### config.mk
export PLATFORM = ihp-sg13g2
export DESIGN_NAME = memory_arbiter_flat
export DESIGN_NICKNAME = d
export VERILOG_FILES = /design/src/rtl/cpu_types_pkg.sv /design/src/rtl/memory_arbiter_if.sv /design/src/rtl/arb_timeout.sv /design/src/rtl/memory_arbiter.sv /design/src/flat_wrapper.sv
export SDC_FILE = /design/constraint.sdc
export NUM_CORES = 1
export LEC_CHECK = 0
export BUFFER_PORTS_ARGS = -buffer_cell sg13g2_buf_2
export CAP_MARGIN = 25
export CELL_PAD_IN_SITES_DETAIL_PLACEMENT = 0
export CELL_PAD_IN_SITES_GLOBAL_PLACEMENT = 2
export CORE_MARGIN = 20
export CORE_UTILIZATION = 28
export CTS_CLUSTER_DIAMETER = 50
export CTS_CLUSTER_SIZE = 7
export DETAILED_ROUTE_END_ITERATION = 12
export GPL_TIMING_DRIVEN = 0
export PLACE_DENSITY = 0.9
export SLEW_MARGIN = 0
export SYNTH_ARGS = -nofsm -noshare
export SYNTH_HDL_FRONTEND = slang
export SYNTH_SLANG_ARGS = --single-unit
### constraint.sdc
create_clock -name CLK -period 2.03 [get_ports CLK]
set_clock_uncertainty 0.15 [all_clocks]
set_input_delay 0.3045 -clock CLK [delete_from_list [all_inputs] [get_ports CLK]]
set_output_delay 0.3045 -clock CLK [all_outputs]
set_load 0.03 [all_outputs]
### src/rtl/cpu_types_pkg.sv
// Shared CPU memory-side types: RAM handshake state, word type, arbiter FSM state
// and the latched RAM request payload.
package cpu_types_pkg;

    localparam int unsigned WORD_W = 32;

    typedef logic [WORD_W-1:0] word_t;

    typedef enum logic [1:0] {
        FREE   = 2'd0,
        BUSY   = 2'd1,
        ACCESS = 2'd2,
        ERROR  = 2'd3
    } ramstate_t;

    typedef enum logic [1:0] {
        IDLE = 2'd0,
        DACC = 2'd1,
        IACC = 2'd2
    } arb_state_t;

    typedef struct packed {
        word_t addr;
        word_t data;
        logic  ren;
        logic  wen;
    } ram_req_t;

endpackage

### src/rtl/memory_arbiter_if.sv
// Request/response bundle between the datapath, the memory arbiter and the RAM port.
interface memory_arbiter_if;
    import cpu_types_pkg::*;

    logic      iREN;
    word_t     iaddr;
    logic      dREN;
    logic      dWEN;
    word_t     daddr;
    word_t     dstore;
    logic      iwait;
    logic      dwait;
    word_t     iload;
    word_t     dload;
    logic      ramREN;
    logic      ramWEN;
    word_t     ramaddr;
    word_t     ramstore;
    word_t     ramload;
    ramstate_t ramstate;
    logic      err;

    // Arbiter side: serves CPU requests and drives the RAM port.
    modport slave (
        input  iREN, iaddr, dREN, dWEN, daddr, dstore, ramload, ramstate,
        output iwait, dwait, iload, dload, ramREN, ramWEN, ramaddr, ramstore, err
    );

    // Environment side: CPU requesters plus the RAM model.
    modport master (
        output iREN, iaddr, dREN, dWEN, daddr, dstore, ramload, ramstate,
        input  iwait, dwait, iload, dload, ramREN, ramWEN, ramaddr, ramstore, err
    );

endinterface

### src/rtl/arb_timeout.sv
// Access watchdog: counts cycles a granted RAM access has waited and flags expiry.
module arb_timeout #(
    parameter int unsigned TIMEOUT = 255
) (
    input  logic CLK,
    input  logic nRST,
    input  logic clear,
    input  logic enable,
    input  logic done,
    output logic expired
);

    localparam int unsigned CW = (TIMEOUT < 1) ? 1 : $clog2(TIMEOUT + 1);

    logic [CW-1:0] count;

    // Saturates at TIMEOUT so expiry holds until the access is retired.
    always_ff @(posedge CLK, negedge nRST) begin
        if (!nRST) begin
            count <= '0;
        end else if (clear) begin
            count <= '0;
        end else if (enable && !done && !expired) begin
            count <= count + CW'(1);
        end
    end

    assign expired = enable && (count == CW'(TIMEOUT));

endmodule

### src/rtl/memory_arbiter.sv
// Single-port RAM arbiter between instruction fetch and data accesses.
// Optional ARB_RR_EN: alternate grants when both requesters contend (default: data priority).
module memory_arbiter
    import cpu_types_pkg::*;
#(
    parameter int unsigned TIMEOUT = 255
) (
    input  logic             CLK,
    input  logic             nRST,
    memory_arbiter_if.slave  bus
);

    arb_state_t state;
    ram_req_t   req;
    logic       err_q;

    logic dreq;
    logic pick_d;
    logic active;
    logic ram_term;
    logic expired;
    logic done;
    logic fault;

    assign dreq     = bus.dREN | bus.dWEN;
    assign active   = (state != IDLE);
    assign ram_term = (bus.ramstate == ACCESS) || (bus.ramstate == ERROR);
    assign done     = active && (ram_term || expired);
    // A late ACCESS on the expiry cycle still counts as a clean completion.
    assign fault    = active && ((bus.ramstate == ERROR) ||
                                 (expired && (bus.ramstate != ACCESS)));

`ifdef ARB_RR_EN
    logic last_d;

    // Remembers who was granted last so contention alternates.
    always_ff @(posedge CLK, negedge nRST) begin
        if (!nRST) begin
            last_d <= 1'b0;
        end else if (state == IDLE) begin
            if (pick_d) begin
                last_d <= 1'b1;
            end else if (bus.iREN) begin
                last_d <= 1'b0;
            end
        end
    end

    assign pick_d = dreq && !(bus.iREN && last_d);
`else
    assign pick_d = dreq;
`endif

    arb_timeout #(
        .TIMEOUT (TIMEOUT)
    ) u_timeout (
        .CLK     (CLK),
        .nRST    (nRST),
        .clear   (state == IDLE),
        .enable  (active),
        .done    (ram_term),
        .expired (expired)
    );

    // Grant FSM; RAM port is driven only from the latched request.
    always_ff @(posedge CLK, negedge nRST) begin
        if (!nRST) begin
            state <= IDLE;
            req   <= '0;
            err_q <= 1'b0;
        end else begin
            if (fault) begin
                err_q <= 1'b1;
            end
            unique case (state)
                IDLE: begin
                    if (pick_d) begin
                        state <= DACC;
                        req   <= '{addr: bus.daddr, data: bus.dstore,
                                   ren: ~bus.dWEN, wen: bus.dWEN};
                    end else if (bus.iREN) begin
                        state <= IACC;
                        req   <= '{addr: bus.iaddr, data: '0,
                                   ren: 1'b1, wen: 1'b0};
                    end
                end
                DACC, IACC: begin
                    if (done) begin
                        state   <= IDLE;
                        req.ren <= 1'b0;
                        req.wen <= 1'b0;
                    end
                end
                default: begin
                    state <= IDLE;
                end
            endcase
        end
    end

    assign bus.ramREN   = req.ren;
    assign bus.ramWEN   = req.wen;
    assign bus.ramaddr  = req.addr;
    assign bus.ramstore = req.data;
    assign bus.err      = err_q;

    // Wait lines track their request and drop only in the granted completion cycle.
    assign bus.iwait = bus.iREN && !((state == IACC) && done);
    assign bus.dwait = dreq     && !((state == DACC) && done);
    assign bus.iload = ((state == IACC) && done) ? bus.ramload : '0;
    assign bus.dload = ((state == DACC) && done) ? bus.ramload : '0;

endmodule

### src/flat_wrapper.sv
// flat-port wrapper written by rule: the top's interface ports become plain ports
module memory_arbiter_flat import cpu_types_pkg::*;
#(
    parameter int unsigned TIMEOUT = 255
)
  (CLK, nRST, bus_iREN, bus_iaddr, bus_dREN, bus_dWEN, bus_daddr, bus_dstore, bus_ramload, bus_ramstate, bus_iwait, bus_dwait, bus_iload, bus_dload, bus_ramREN, bus_ramWEN, bus_ramaddr, bus_ramstore, bus_err);
  memory_arbiter_if bus_i ();
  input  logic CLK;
  input  logic nRST;
  input wire logic [$bits(bus_i.iREN)-1:0] bus_iREN;
  input wire logic [$bits(bus_i.iaddr)-1:0] bus_iaddr;
  input wire logic [$bits(bus_i.dREN)-1:0] bus_dREN;
  input wire logic [$bits(bus_i.dWEN)-1:0] bus_dWEN;
  input wire logic [$bits(bus_i.daddr)-1:0] bus_daddr;
  input wire logic [$bits(bus_i.dstore)-1:0] bus_dstore;
  input wire logic [$bits(bus_i.ramload)-1:0] bus_ramload;
  input wire logic [$bits(bus_i.ramstate)-1:0] bus_ramstate;
  output wire logic [$bits(bus_i.iwait)-1:0] bus_iwait;
  output wire logic [$bits(bus_i.dwait)-1:0] bus_dwait;
  output wire logic [$bits(bus_i.iload)-1:0] bus_iload;
  output wire logic [$bits(bus_i.dload)-1:0] bus_dload;
  output wire logic [$bits(bus_i.ramREN)-1:0] bus_ramREN;
  output wire logic [$bits(bus_i.ramWEN)-1:0] bus_ramWEN;
  output wire logic [$bits(bus_i.ramaddr)-1:0] bus_ramaddr;
  output wire logic [$bits(bus_i.ramstore)-1:0] bus_ramstore;
  output wire logic [$bits(bus_i.err)-1:0] bus_err;
  assign bus_i.iREN = bus_iREN;
  assign bus_i.iaddr = bus_iaddr;
  assign bus_i.dREN = bus_dREN;
  assign bus_i.dWEN = bus_dWEN;
  assign bus_i.daddr = bus_daddr;
  assign bus_i.dstore = bus_dstore;
  assign bus_i.ramload = bus_ramload;
  assign bus_i.ramstate = bus_ramstate;
  assign bus_iwait = bus_i.iwait;
  assign bus_dwait = bus_i.dwait;
  assign bus_iload = bus_i.iload;
  assign bus_dload = bus_i.dload;
  assign bus_ramREN = bus_i.ramREN;
  assign bus_ramWEN = bus_i.ramWEN;
  assign bus_ramaddr = bus_i.ramaddr;
  assign bus_ramstore = bus_i.ramstore;
  assign bus_err = bus_i.err;
  memory_arbiter #(.TIMEOUT(TIMEOUT)) u_core (.CLK(CLK), .nRST(nRST), .bus(bus_i));
endmodule
# Yosys cells after proc, flatten, opt, wreduce, memory -nomap -nowiden
# Cells that the tools add are included.
# Widths: inputs -> output; s select.
[totals]
regBits = 77
out_inout_bits = 133
word_cells = 55
[classes]
addsub = 1
n_eq_ne = 8
mux = 11
n_bitwise = 2
reduce_logical = 26
[ops]
columns = ["operator", "count"]
rows = [
  ["$mux 66", 2],
  ["$mux 32", 2],
  ["$mux 8", 2],
  ["$logic_and 1x1->1", 10],
  ["$add 8x1->8 const B", 1],
  ["$eq 8x8->1 const B", 1],
  ["$pmux 2 s2", 2],
  ["$reduce_bool 2->1", 4],
  ["$eq 2x2->1 const B", 3],
  ["$mux 2", 3],
  ["$logic_not 1->1", 4],
  ["$reduce_and 2->1", 2],
  ["$logic_or 1x1->1", 3],
  ["$ne 3x2->1 const B", 1],
  ["$reduce_and 3->1", 1],
  ["$eq 2x1->1 const B", 1],
  ["$logic_not 2->1", 1],
  ["$ne 2x1->1 const B", 1],
  ["$ne 2x2->1 const B", 1],
  ["$reduce_or 2->1", 1],
  ["$not 1->1", 1],
  ["$or 1x1->1", 1],
]

# Logic depth before layout (Yosys ltp)
# Gate-level depths: netlist of the first run.
[logic_depth]
word_depth = 7
depth_mapped = 8
mapped_depth_nobuf = 4

# Hierarchy
# From an unflattened synthesis of the first run, not the netlist that was laid out.
[hier_totals]
cells_unflattened = 428
area_unflattened_um2 = 7025.9
[by_module_without_submodules]
columns = ["module", "n_inst", "cells_each", "area_per_inst_um2", "seq_area_each_um2"]
rows = [
  ["memory_arbiter", 1, 381, 6245.7, 3380.2],
  ["arb_timeout", 1, 47, 780.2, 391.9],
]

# Least setup slack after synthesis of the first run
# OpenSTA, ideal clock, no wires.
[synth_timing]
path_kind = "register -> output"
start = "reg u_core.u_timeout.count[6]"
end = "out bus_dload[22]"
arrival_time_ps = 932
slack_ps = 643
stages_incl_launch_ff = 6
path_cell_list = "dfrbpq_1 -> and4_1 -> a21oi_2 -> nor2_2 -> buf_8 -> and2_1"
[synth_via]
elab_chain_cells = 6
[synth_lines]
columns = ["element", "line", "source"]
rows = [
  ["start, declared", "arb_timeout.sv:15", "logic [CW-1:0] count;"],
  ["start signal, assigned", "arb_timeout.sv:24", "count <= count + CW'(1);"],
  ["$eq 8x8->1", "arb_timeout.sv:28", "assign expired = enable && (count == CW'(TIMEOUT));"],
  ["$logic_and 1x1->1", "arb_timeout.sv:28", ""],
  ["$logic_or 1x1->1", "memory_arbiter.sv:28", "assign done = active && (ram_term || expired);"],
  ["$logic_and 1x1->1", "memory_arbiter.sv:28", ""],
  ["$logic_and 1x1->1", "memory_arbiter.sv:111", "assign bus.dload = ((state == DACC) && done) ? bus.ramload : '0;"],
  ["$mux 32", "memory_arbiter.sv:111", ""],
  ["end, declared", "flat_wrapper.sv:21", "output wire logic [$bits(bus_i.dload)-1:0] bus_dload;"],
]
# Every way passes these cells.

# Worst setup path after layout of the first run
[layout_timing]
start = "reg u_core.u_timeout.count[6]"
end = "out bus_iload[17]"
[layout_via]
elab_chain_cells = 6
[layout_lines]
columns = ["element", "line", "source"]
rows = [
  ["$eq 8x8->1", "arb_timeout.sv:28", ""],
  ["$logic_and 1x1->1", "arb_timeout.sv:28", ""],
  ["$logic_or 1x1->1", "memory_arbiter.sv:28", ""],
  ["$logic_and 1x1->1", "memory_arbiter.sv:28", ""],
  ["$logic_and 1x1->1", "memory_arbiter.sv:110", "assign bus.iload = ((state == IACC) && done) ? bus.ramload : '0;"],
  ["$mux 32", "memory_arbiter.sv:110", ""],
  ["end, declared", "flat_wrapper.sv:20", "output wire logic [$bits(bus_i.iload)-1:0] bus_iload;"],
]
# Every way passes these cells.

==> flow_metrics.env, run 1 <==
export IMPL_status="complete, but fails checks"
export IMPL_violations="max-fanout violations"
export IMPL_wl_metal2_um=11800
export IMPL_coreArea_um2=24400
export IMPL_cts_buffers=17
export IMPL_clockPowerShare_pct=29.1
export IMPL_ir_drop_uv=40500
export IMPL_fillers=1508
export IMPL_route_metal4_wl_um=220
export IMPL_synth_flop_cell="dfrbpq_1"
export IMPL_path_max_fanout=8
export IMPL_io_buffers=267
export IMPL_wl_per_cell_um=29.7
export IMPL_cts_buffer_depth=2
export IMPL_required_ns=1.58
export IMPL_area_growth_pct=55.1
export IMPL_period_minus_slack_ns=1.90
export IMPL_root_buffer="buf_8"
export IMPL_tns_ns=0
export IMPL_clock_latency_ns=0.30
export IMPL_power_mw=5.79
export IMPL_hold_violations=0
export IMPL_die_x_um=198
export IMPL_wl_um=22900
export IMPL_hp_class="input port to flip-flop"
export IMPL_drt_iter0_drc=127
export IMPL_synth_area_top_cells="dfrbpq_1, and2_1, a21oi_1"
export IMPL_syn_area_per_cell_um2=16.4
export IMPL_grt_overflow=0
export IMPL_p_switching_mw=1.51
export IMPL_pwr_share_comb_pct=24.3
export IMPL_taps=0
export IMPL_startpoint_type="flip-flop"
export IMPL_max_cap_viol_count=0
export IMPL_rows=41
export IMPL_rrSetupSlack_ns=0.32
export IMPL_yosysSeqAreaShare_pct=54.1
export IMPL_firstDrtPassIters=4
export IMPL_yosys_register_bits=77
export IMPL_p_int_mw=4.29
export IMPL_rr_worst_depth=8
export IMPL_postSynthCellCount=424
export IMPL_remaining_drc_errors=0
export IMPL_wl_metal3_um=10900
export IMPL_hold_ws_ns=0.0395
export IMPL_synth_warnings=1
export IMPL_synth_largest_area_cell="dfrbpq_1"
export IMPL_r2r_start="u_core.state[0]"
export IMPL_viasPerCell=5.26
export IMPL_hpwl_um=19300
export IMPL_grt_pass1_wl_um=33100
export IMPL_grtUsageTotal_pct=7.61
export IMPL_leakage_nw=931
export IMPL_h_tree_depth=4
export IMPL_max_slew_margin_pct=88.1
export IMPL_synthesis_area_um2=6970
export IMPL_rsz0062_at_grt="no"
export IMPL_synth_commonest_cells="and2_1, dfrbpq_1, a21oi_1, inv_1, o21ai_1"
export IMPL_initial_core_util_pct=28.6
export IMPL_antenna_found_initial=0
export IMPL_synth_nets=559
export IMPL_p_per_area_nw_per_um2=536
export IMPL_boundaryPins=268
export IMPL_drv_slew=0
export IMPL_whs_path_depth=3
export IMPL_diodes=0
export IMPL_cts_sinks=77
export IMPL_final_setup_viol_count=0
export IMPL_regToRegEndpoint="u_core.bus.ramaddr[16]"
export IMPL_fmax_mhz=525
export IMPL_ys_types=24
export IMPL_min_to="u_core.bus.ramstore[25]"
export IMPL_layout_drive_gt1_share_pct=41.2
export IMPL_period_share_pct=93.8
export IMPL_p_seq_share_pct=46.6
export IMPL_clk_pin_slew_ns=0.03
export IMPL_netSwitchingFraction_pct=26.0
export IMPL_drv_fanout=1
export IMPL_nets=905
export IMPL_die_h_um=198
export IMPL_cp_data_arrival_time_ns=1.45
export IMPL_yosys_area_top_type_share_pct=54.1
export IMPL_worstHoldStart="bus_dstore[25]"
export IMPL_dieArea_um2=39100
export IMPL_synth_most_common_cell="and2_1"
export IMPL_crit_path_end_kind="output port"
export IMPL_first_global_vias=4293
export IMPL_tightest_slew_ns=0.298
export IMPL_vias=4055
export IMPL_gp_congestion=0.647
export IMPL_cts_tree="done"
export IMPL_antenna_left=0
export IMPL_grt_max_degree=17
export IMPL_critPathKind="flip-flop to output port"
==> critical path, stage by stage, from the launching register on <==
cell and delay (ns):
dfrbpq_1 0.24, and4_1 0.19, a21oi_2 0.12, nor2_2 0.09, buf_8 0.09, buf_8 0.07
buf_2 0.11, and2_1 0.11, buf_2 0.12
==> power groups by stage <==
stage / sequential, mW / clock [mW] / combinational (mW)
after CTS: 2.70 / 1.71 / 1.40
final: 2.70 / 1.69 / 1.41
after floorplan: 3.04 / 0 / 0.425
after global placement: 2.71 / 0 / 1.34
after global routing: 2.73 / 1.78 / 1.52
after detailed placement: 2.71 / 0 / 1.39
==> final cells by class <==
cell class              count  area, um2  area share (%)
clock inverters             3       16.3           0.151
multi-input cells         279       2570            23.8
inverters                  39        212            1.96
clock buffers              17        749            6.93
plain buffers              29        415            3.84
flip-flops and latches     77       3770            34.9
repair buffers            327       3070            28.4
==> through the flow <==
step	setup slack (ns)	cells	area, um2	util (%)
3_3_place_gp	0.373	691	9390	38.5
6_report	0.125	771	10800	44.3
5_1_grt	0.00299	771	10800	44.3
3_5_place_dp	0.0901	730	9680	39.7
4_1_cts	0.0559	752	10500	43.0
2_1_floorplan	0.643	424	6970	-
==> per-layer routing <==
metal,track usage [%],part of all wire [%],vias up
Metal5,0,0,-
Metal4,0,0.96,0
Metal3,12.9,48,37
Metal2,18.1,52,1866
Metal1,-,-,2152
==> worst max-delay path by stage <==
stage,end,start
global route,bus_iload[2],u_core.u_timeout.count[6]
floorplan,bus_dload[22],u_core.u_timeout.count[6]
CTS,bus_iload[17],u_core.u_timeout.count[6]
finish,bus_iload[17],u_core.u_timeout.count[6]
global placement,u_core.bus.ramaddr[24],nRST
detailed placement,u_core.bus.ramaddr[16],bus_dWEN
==> repair_timing <==
item                                    in CTS  in global routing
setup buffers                                2                  0
hold buffers                                 0                 19
pin swaps                                    2                  0
endpoints found under the setup margin      18                 48
endpoints found under the hold margin        0                 19
gates resized for setup                      0                  6
==> layout by cell type, fill, tap and decap left out <==
cell type	count
a21oi_1	41
a21oi_2	1
a221oi_1	1
a22oi_1	34
and2_1	98
and4_1	4
buf_1	40
buf_16	16
buf_2	283
buf_4	1
buf_8	14
dfrbpq_1	77
dlygate4sd3_1	19
inv_1	42
mux2_1	1
nand2_1	34
nand2b_1	3
nand3_1	2
nand3b_1	1
nor2_1	9
nor2_2	3
nor2b_1	4
nor3_1	5
o21ai_1	36
or2_1	1
xnor2_1	1
==> flip-flops by register name, summed over array words and instances (netlist names) <==
register	flops
u_core.bus.err	1
u_core.bus.ramREN	1
u_core.bus.ramWEN	1
u_core.bus.ramaddr	32
u_core.bus.ramstore	32
u_core.state	2
u_core.u_timeout.count	8
==> cell families (layout without fill, tap and decap cells) <==
family	count (synthesis)	after routing	synth area share, %
simple gates	164	164	20.7
compound gates	113	113	15.7
flops	77	77	54.1
buf+inv	68	415	9.01
xor+xnor	1	1	0.208
mux	1	1	0.260
Note: power is estimated with default switching activity, not from simulation.
==> inputs of run 2 (changes only) <==
--- a/config.mk
+++ b/config.mk
@@ -15,6 +15,7 @@
 export CTS_CLUSTER_SIZE = 7
 export DETAILED_ROUTE_END_ITERATION = 12
 export GPL_TIMING_DRIVEN = 0
+export HOLD_SLACK_MARGIN = 0.12
 export PLACE_DENSITY = 0.9
 export SLEW_MARGIN = 0
 export SYNTH_ARGS = -nofsm -noshare
==> flow_metrics.env, run 2 (same netlist as run 1, synthesis figures left out) <==
export IMPL_regToRegEndpoint="u_core.bus.ramaddr[19]"
export IMPL_dieArea_um2=39100
export IMPL_cts_buffer_depth=2
export IMPL_p_per_area_nw_per_um2=492
export IMPL_hold_violations=0
export IMPL_ir_drop_uv=6570
export IMPL_drv_fanout=1
export IMPL_rsz0062_at_grt="no"
export IMPL_place_inst=730
export IMPL_die_h_um=198
export IMPL_root_buffer="buf_8"
export IMPL_layout_drive_gt1_share_pct=37.7
export IMPL_period_minus_slack_ns=1.92
export IMPL_rows=41
export IMPL_pre_cts_ws_ns=0.0901
export IMPL_required_ns=1.58
export IMPL_p_seq_share_pct=45.7
export IMPL_firstDrtPassIters=4
export IMPL_tns_ns=0
export IMPL_drv_slew=0
export IMPL_final_common_cell="buf_2"
export IMPL_io_buffers=267
export IMPL_crit_path_end_kind="output port"
export IMPL_grt_overflow=0
export IMPL_final_setup_viol_count=0
export IMPL_max_cap_viol_count=0
export IMPL_nets=978
export IMPL_setup_slack_ns=0.113
export IMPL_diodes=0
export IMPL_wl_um=24300
export IMPL_remaining_drc_errors=0
export IMPL_max_slew_margin_pct=88.2
export IMPL_clockPowerShare_pct=28.5
export IMPL_route_metal4_wl_um=525
export IMPL_pwr_share_comb_pct=25.7
export IMPL_vias=4432
export IMPL_path_max_fanout=8
export IMPL_antenna_found_initial=0
export IMPL_boundaryPins=268
export IMPL_initial_core_util_pct=28.6
export IMPL_min_to="u_core.bus.err"
export IMPL_critPathKind="input port to output port"
export IMPL_cts_buffers=17
export IMPL_wl_per_cell_um=28.8
export IMPL_tightest_slew_ns=0.295
export IMPL_clock_latency_ns=0.29
export IMPL_fin_cells=844
export IMPL_taps=0
export IMPL_leakage_nw=884
export IMPL_clk_pin_slew_ns=0.03
export IMPL_whs_path_depth=2
export IMPL_r2r_start="u_core.state[0]"
export IMPL_drt_iter0_drc=164
export IMPL_p_int_mw=4.38
export IMPL_area_growth_pct=72.2
export IMPL_grt_pass1_wl_um=35500
export IMPL_first_global_vias=4671
export IMPL_cts_tree="done"
export IMPL_fillers=1423
export IMPL_postLayoutCoreUtil_pct=49.2
export IMPL_cp_data_arrival_time_ns=1.46
export IMPL_hp_class="flip-flop to flip-flop"
export IMPL_wl_metal3_um=11200
export IMPL_cts_sinks=77
export IMPL_rrSetupSlack_ns=0.30
export IMPL_status="complete, but fails checks"
export IMPL_p_switching_mw=1.53
export IMPL_rr_worst_depth=8
export IMPL_violations="max-fanout violations"
export IMPL_netSwitchingFraction_pct=25.9
export IMPL_startpoint_type="input port"
export IMPL_grt_max_degree=17
export IMPL_gp_congestion=0.647
export IMPL_layout_common_cells="buf_2, and2_1, dlygate4sd3_1, dfrbpq_1, inv_1"
export IMPL_viasPerCell=5.25
export IMPL_period_share_pct=94.4
export IMPL_antenna_left=0
export IMPL_wl_metal2_um=12700
export IMPL_hpwl_um=19300
export IMPL_worstHoldStart="u_core.bus.err"
export IMPL_die_x_um=198
export IMPL_fmax_mhz=522
export IMPL_h_tree_depth=4
export IMPL_grtUsageTotal_pct=8.13
export IMPL_coreArea_um2=24400
-- run 2: cell type report --
class                           count  area (um2)  share of cell area (%)
Clock inverter                      3        16.3                   0.136
Clock buffer                       17         749                    6.24
Buffer                             29         415                    3.46
Inverter                           39         212                    1.77
Multi-Input combinational cell    279        2570                    21.4
Timing Repair Buffer              400        4270                    35.5
Sequential cell                    77        3770                    31.4
-- run 2: stage by stage --
stage | area, um2 | total power [mW] | hold WS (ns)
2_1_floorplan | 6970 | 3.46 | 0.110
3_3_place_gp | 9390 | 4.05 | 0.121
3_5_place_dp | 9680 | 4.11 | 0.125
4_1_cts | 12000 | 5.94 | 0.121
5_1_grt | 12000 | 6.14 | 0.123
6_report | 12000 | 5.91 | 0.129
-- run 2: worst max-delay path: stages --
cell and delay (ns):
dlygate4sd3_1 0.36, buf_2 0.10, a21oi_2 0.14, nor2_2 0.08, buf_8 0.09, buf_8 0.07, buf_2 0.10, and2_1 0.10
buf_2 0.11
-- run 2: repair_timing --
action / CTS / global route
hold buffers: 92 / 0
setup buffers: 2 / 0
gates cloned: 0 / 0
endpoints found under the setup margin: 18 / 43
resized for setup: 0 / 6
hold endpoints to repair: 69 / 0
pin swaps: 2 / 0
-- run 2: power groups by stage --
stage | clock network [mW] | logic [mW] | registers, mW
4_1_cts | 1.71 | 1.52 | 2.70
2_1_floorplan | 0 | 0.425 | 3.04
3_5_place_dp | 0 | 1.39 | 2.71
5_1_grt | 1.78 | 1.63 | 2.73
6_report | 1.68 | 1.52 | 2.70
3_3_place_gp | 0 | 1.34 | 2.71
-- run 2: worst max path at each step --
| stage | from | endpoint | slack, ns | cells past startpoint |
|---|---|---|---|---|
| global route | u_core.u_timeout.count[5] | bus_iload[2] | 0.03 | 8 |
| CTS | u_core.u_timeout.count[6] | bus_iload[17] | 0.06 | 8 |
| global placement | nRST | u_core.bus.ramaddr[24] | 0.37 | 1 |
| floorplan | u_core.u_timeout.count[6] | bus_dload[22] | 0.64 | 5 |
| detailed placement | bus_dWEN | u_core.bus.ramaddr[16] | 0.09 | 10 |
| finish | bus_ramstate[1] | bus_iload[17] | 0.11 | 9 |
-- run 2: layer usage --
layer   global-route usage (%)  part of all wire, %  vias to the layer above
Metal1                       -                    -                     2296
Metal3                    13.0                   46                       74
Metal2                    20.1                   52                     2062
Metal5                       0                    0                        -
Metal4                   0.308                  2.2                        0
==> inputs of run 3 (changes only) <==
--- a/config.mk
+++ b/config.mk
@@ -10,13 +10,13 @@
 export CELL_PAD_IN_SITES_DETAIL_PLACEMENT = 0
 export CELL_PAD_IN_SITES_GLOBAL_PLACEMENT = 2
 export CORE_MARGIN = 20
-export CORE_UTILIZATION = 28
+export CORE_UTILIZATION = 26
 export CTS_CLUSTER_DIAMETER = 50
 export CTS_CLUSTER_SIZE = 7
 export DETAILED_ROUTE_END_ITERATION = 12
 export GPL_TIMING_DRIVEN = 0
 export HOLD_SLACK_MARGIN = 0.12
-export PLACE_DENSITY = 0.9
+export PLACE_DENSITY = 0.85
 export SLEW_MARGIN = 0
 export SYNTH_ARGS = -nofsm -noshare
 export SYNTH_HDL_FRONTEND = slang
==> constraint.sdc (replaced) <==
create_clock -name CLK -period 2 [get_ports CLK]
set_clock_uncertainty 0.15 [all_clocks]
set_input_delay 0.3 -clock CLK [delete_from_list [all_inputs] [get_ports CLK]]
set_output_delay 0.3 -clock CLK [all_outputs]
set_load 0.03 [all_outputs]
==> flow_metrics.env, run 3 (same netlist as run 1, synthesis figures left out) <==
export IMPL_status="complete, but fails checks"
export IMPL_violations="max-fanout violations"
export IMPL_h_tree_depth=4
export IMPL_ir_drop_uv=9810
export IMPL_cts_buffers=17
export IMPL_viasPerCell=5.21
export IMPL_path_max_fanout=8
export IMPL_tightest_slew_ns=0.301
export IMPL_required_ns=1.55
export IMPL_vias=4464
export IMPL_grt_pass1_wl_um=35500
export IMPL_antenna_found_initial=0
export IMPL_clock_latency_ns=0.30
export IMPL_critPathKind="input port to output port"
export IMPL_wl_um=24700
export IMPL_power_mw=6.01
export IMPL_antenna_left=0
export IMPL_drv_slew=0
export IMPL_first_global_vias=4618
export IMPL_initial_core_util_pct=26.9
export IMPL_layout_drive_gt1_share_pct=37.6
export IMPL_cp_data_arrival_time_ns=1.46
export IMPL_taps=0
export IMPL_cts_sinks=77
export IMPL_grt_overflow=0
export IMPL_clk_pin_slew_ns=0.03
export IMPL_hpwl_um=19600
export IMPL_boundaryPins=268
export IMPL_fmax_mhz=522
export IMPL_final_setup_viol_count=0
export IMPL_area_growth_pct=74.4
export IMPL_crit_top_cell="buf_2"
export IMPL_layout_common_cells="buf_2, dlygate4sd3_1, and2_1, dfrbpq_1, buf_1"
export IMPL_io_buffers=267
export IMPL_startpoint_type="input port"
export IMPL_rows=42
export IMPL_fin_cells=856
export IMPL_path_cells="dlygate4sd3_1 -> buf_2 -> a21oi_2 -> nor2_2 -> buf_8 -> buf_8 -> buf_2 -> and2_1 -> buf_2"
export IMPL_drt_iter0_drc=178
export IMPL_diodes=0
export IMPL_hold_ws_ns=0.131
export IMPL_drv_fanout=1
export IMPL_final_common_cell="buf_2"
export IMPL_cts_buffer_depth=2
export IMPL_path_buf_inv=6
export IMPL_cts_tree="done"
export IMPL_path_depth=9
export IMPL_root_buffer="buf_8"
export IMPL_hp_class="flip-flop to flip-flop"
export IMPL_rr_worst_depth=8
export IMPL_hold_violations=0
export IMPL_whs_path_depth=2
export IMPL_place_inst=731
export IMPL_remaining_drc_errors=0
export IMPL_period_share_pct=95.7
export IMPL_die_x_um=204
export IMPL_crit_path_end_kind="output port"
export IMPL_p_per_area_nw_per_um2=494
export IMPL_coreArea_um2=25900
export IMPL_wl_per_cell_um=28.8
export IMPL_tns_ns=0
export IMPL_cp_top_family="buffers and inverters"
export IMPL_leakage_nw=973
export IMPL_crit_slowest_cell="dlygate4sd3_1"
export IMPL_max_slew_margin_pct=88.0
export IMPL_firstDrtPassIters=4
export IMPL_grt_max_degree=17
export IMPL_max_cap_viol_count=0
export IMPL_die_h_um=204
export IMPL_period_minus_slack_ns=1.91
export IMPL_grtUsageTotal_pct=7.66
export IMPL_gp_congestion=0.638
export IMPL_nets=990
export IMPL_dieArea_um2=41500
export IMPL_rsz0062_at_grt="no"
export IMPL_max_stage_delay_ns=0.37
run 3: changes by cell type in the layout (fill, tap and decap cells not counted), sizes merged:
cell / before / now
dlygate4sd3: 92 / 99
buf: 354 / 359
run 3: final timing paths:
kind,start,to,slack [ns]
hold / removal,u_core.bus.ramaddr[25],u_core.bus.ramaddr[25],0.13
min in group asynchronous,nRST,u_core.bus.ramaddr[9],0.19
hold reg to reg,u_core.bus.ramaddr[25],u_core.bus.ramaddr[25],0.13
setup / recovery,bus_ramstate[1],bus_iload[12],0.09
max in group asynchronous,nRST,u_core.bus.ramaddr[11],0.93
setup reg to reg,u_core.state[0],u_core.bus.ramaddr[18],0.33
run 3: area by class of cell:
type / count / area [um2]
inverters: 39 / 212
flip-flops and latches: 77 / 3780
repair buffers: 412 / 4420
clock inverters: 3 / 16.3
clock buffers: 17 / 749
fillers: 1524 / 13700
multi-input cells: 279 / 2570
plain buffers: 29 / 415
run 3: worst min-delay path, delay by kind of cell, from the launching register on:
family,cells,cell delay (ns)
and+or+nand+nor,1,0.04
DFF,1,0.17
AOI/OAI and AO/OA,1,0.04
run 3: what timing repair did:
action / in CTS / in global routing
hold endpoints to repair: 69 / 1
setup buffers: 3 / 3
setup endpoints to repair: 48 / 48
hold buffers: 98 / 1
pin swaps: 2 / 1
resized for setup: 0 / 10
run 3: per-stage QoR:
step           setup slack [ns]  utilization [%]  cell area [um2]
4_1_cts                 0.00600             46.7            12100
3_3_place_gp              0.334             36.3             9390
5_1_grt                 0.00521             46.9            12200
6_report                 0.0860             46.9            12200
3_5_place_dp             0.0645             37.4             9680
2_1_floorplan             0.618                -             6970
run 3: power breakdown:
group	internal, mW	total (mW)	switching, mW
Clock	1.20	1.71	0.507
Combinational	0.645	1.55	0.907
Sequential	2.61	2.75	0.140
run 3: layer usage:
| metal | track usage, % | wire [um] | vias up |
|---|---|---|---|
| Metal5 | 0 | 0 | - |
| Metal3 | 12.1 | 11200 | 68 |
| Metal2 | 19.3 | 13100 | 2064 |
| Metal4 | 0 | 388 | 0 |
| Metal1 | - | - | 2332 |
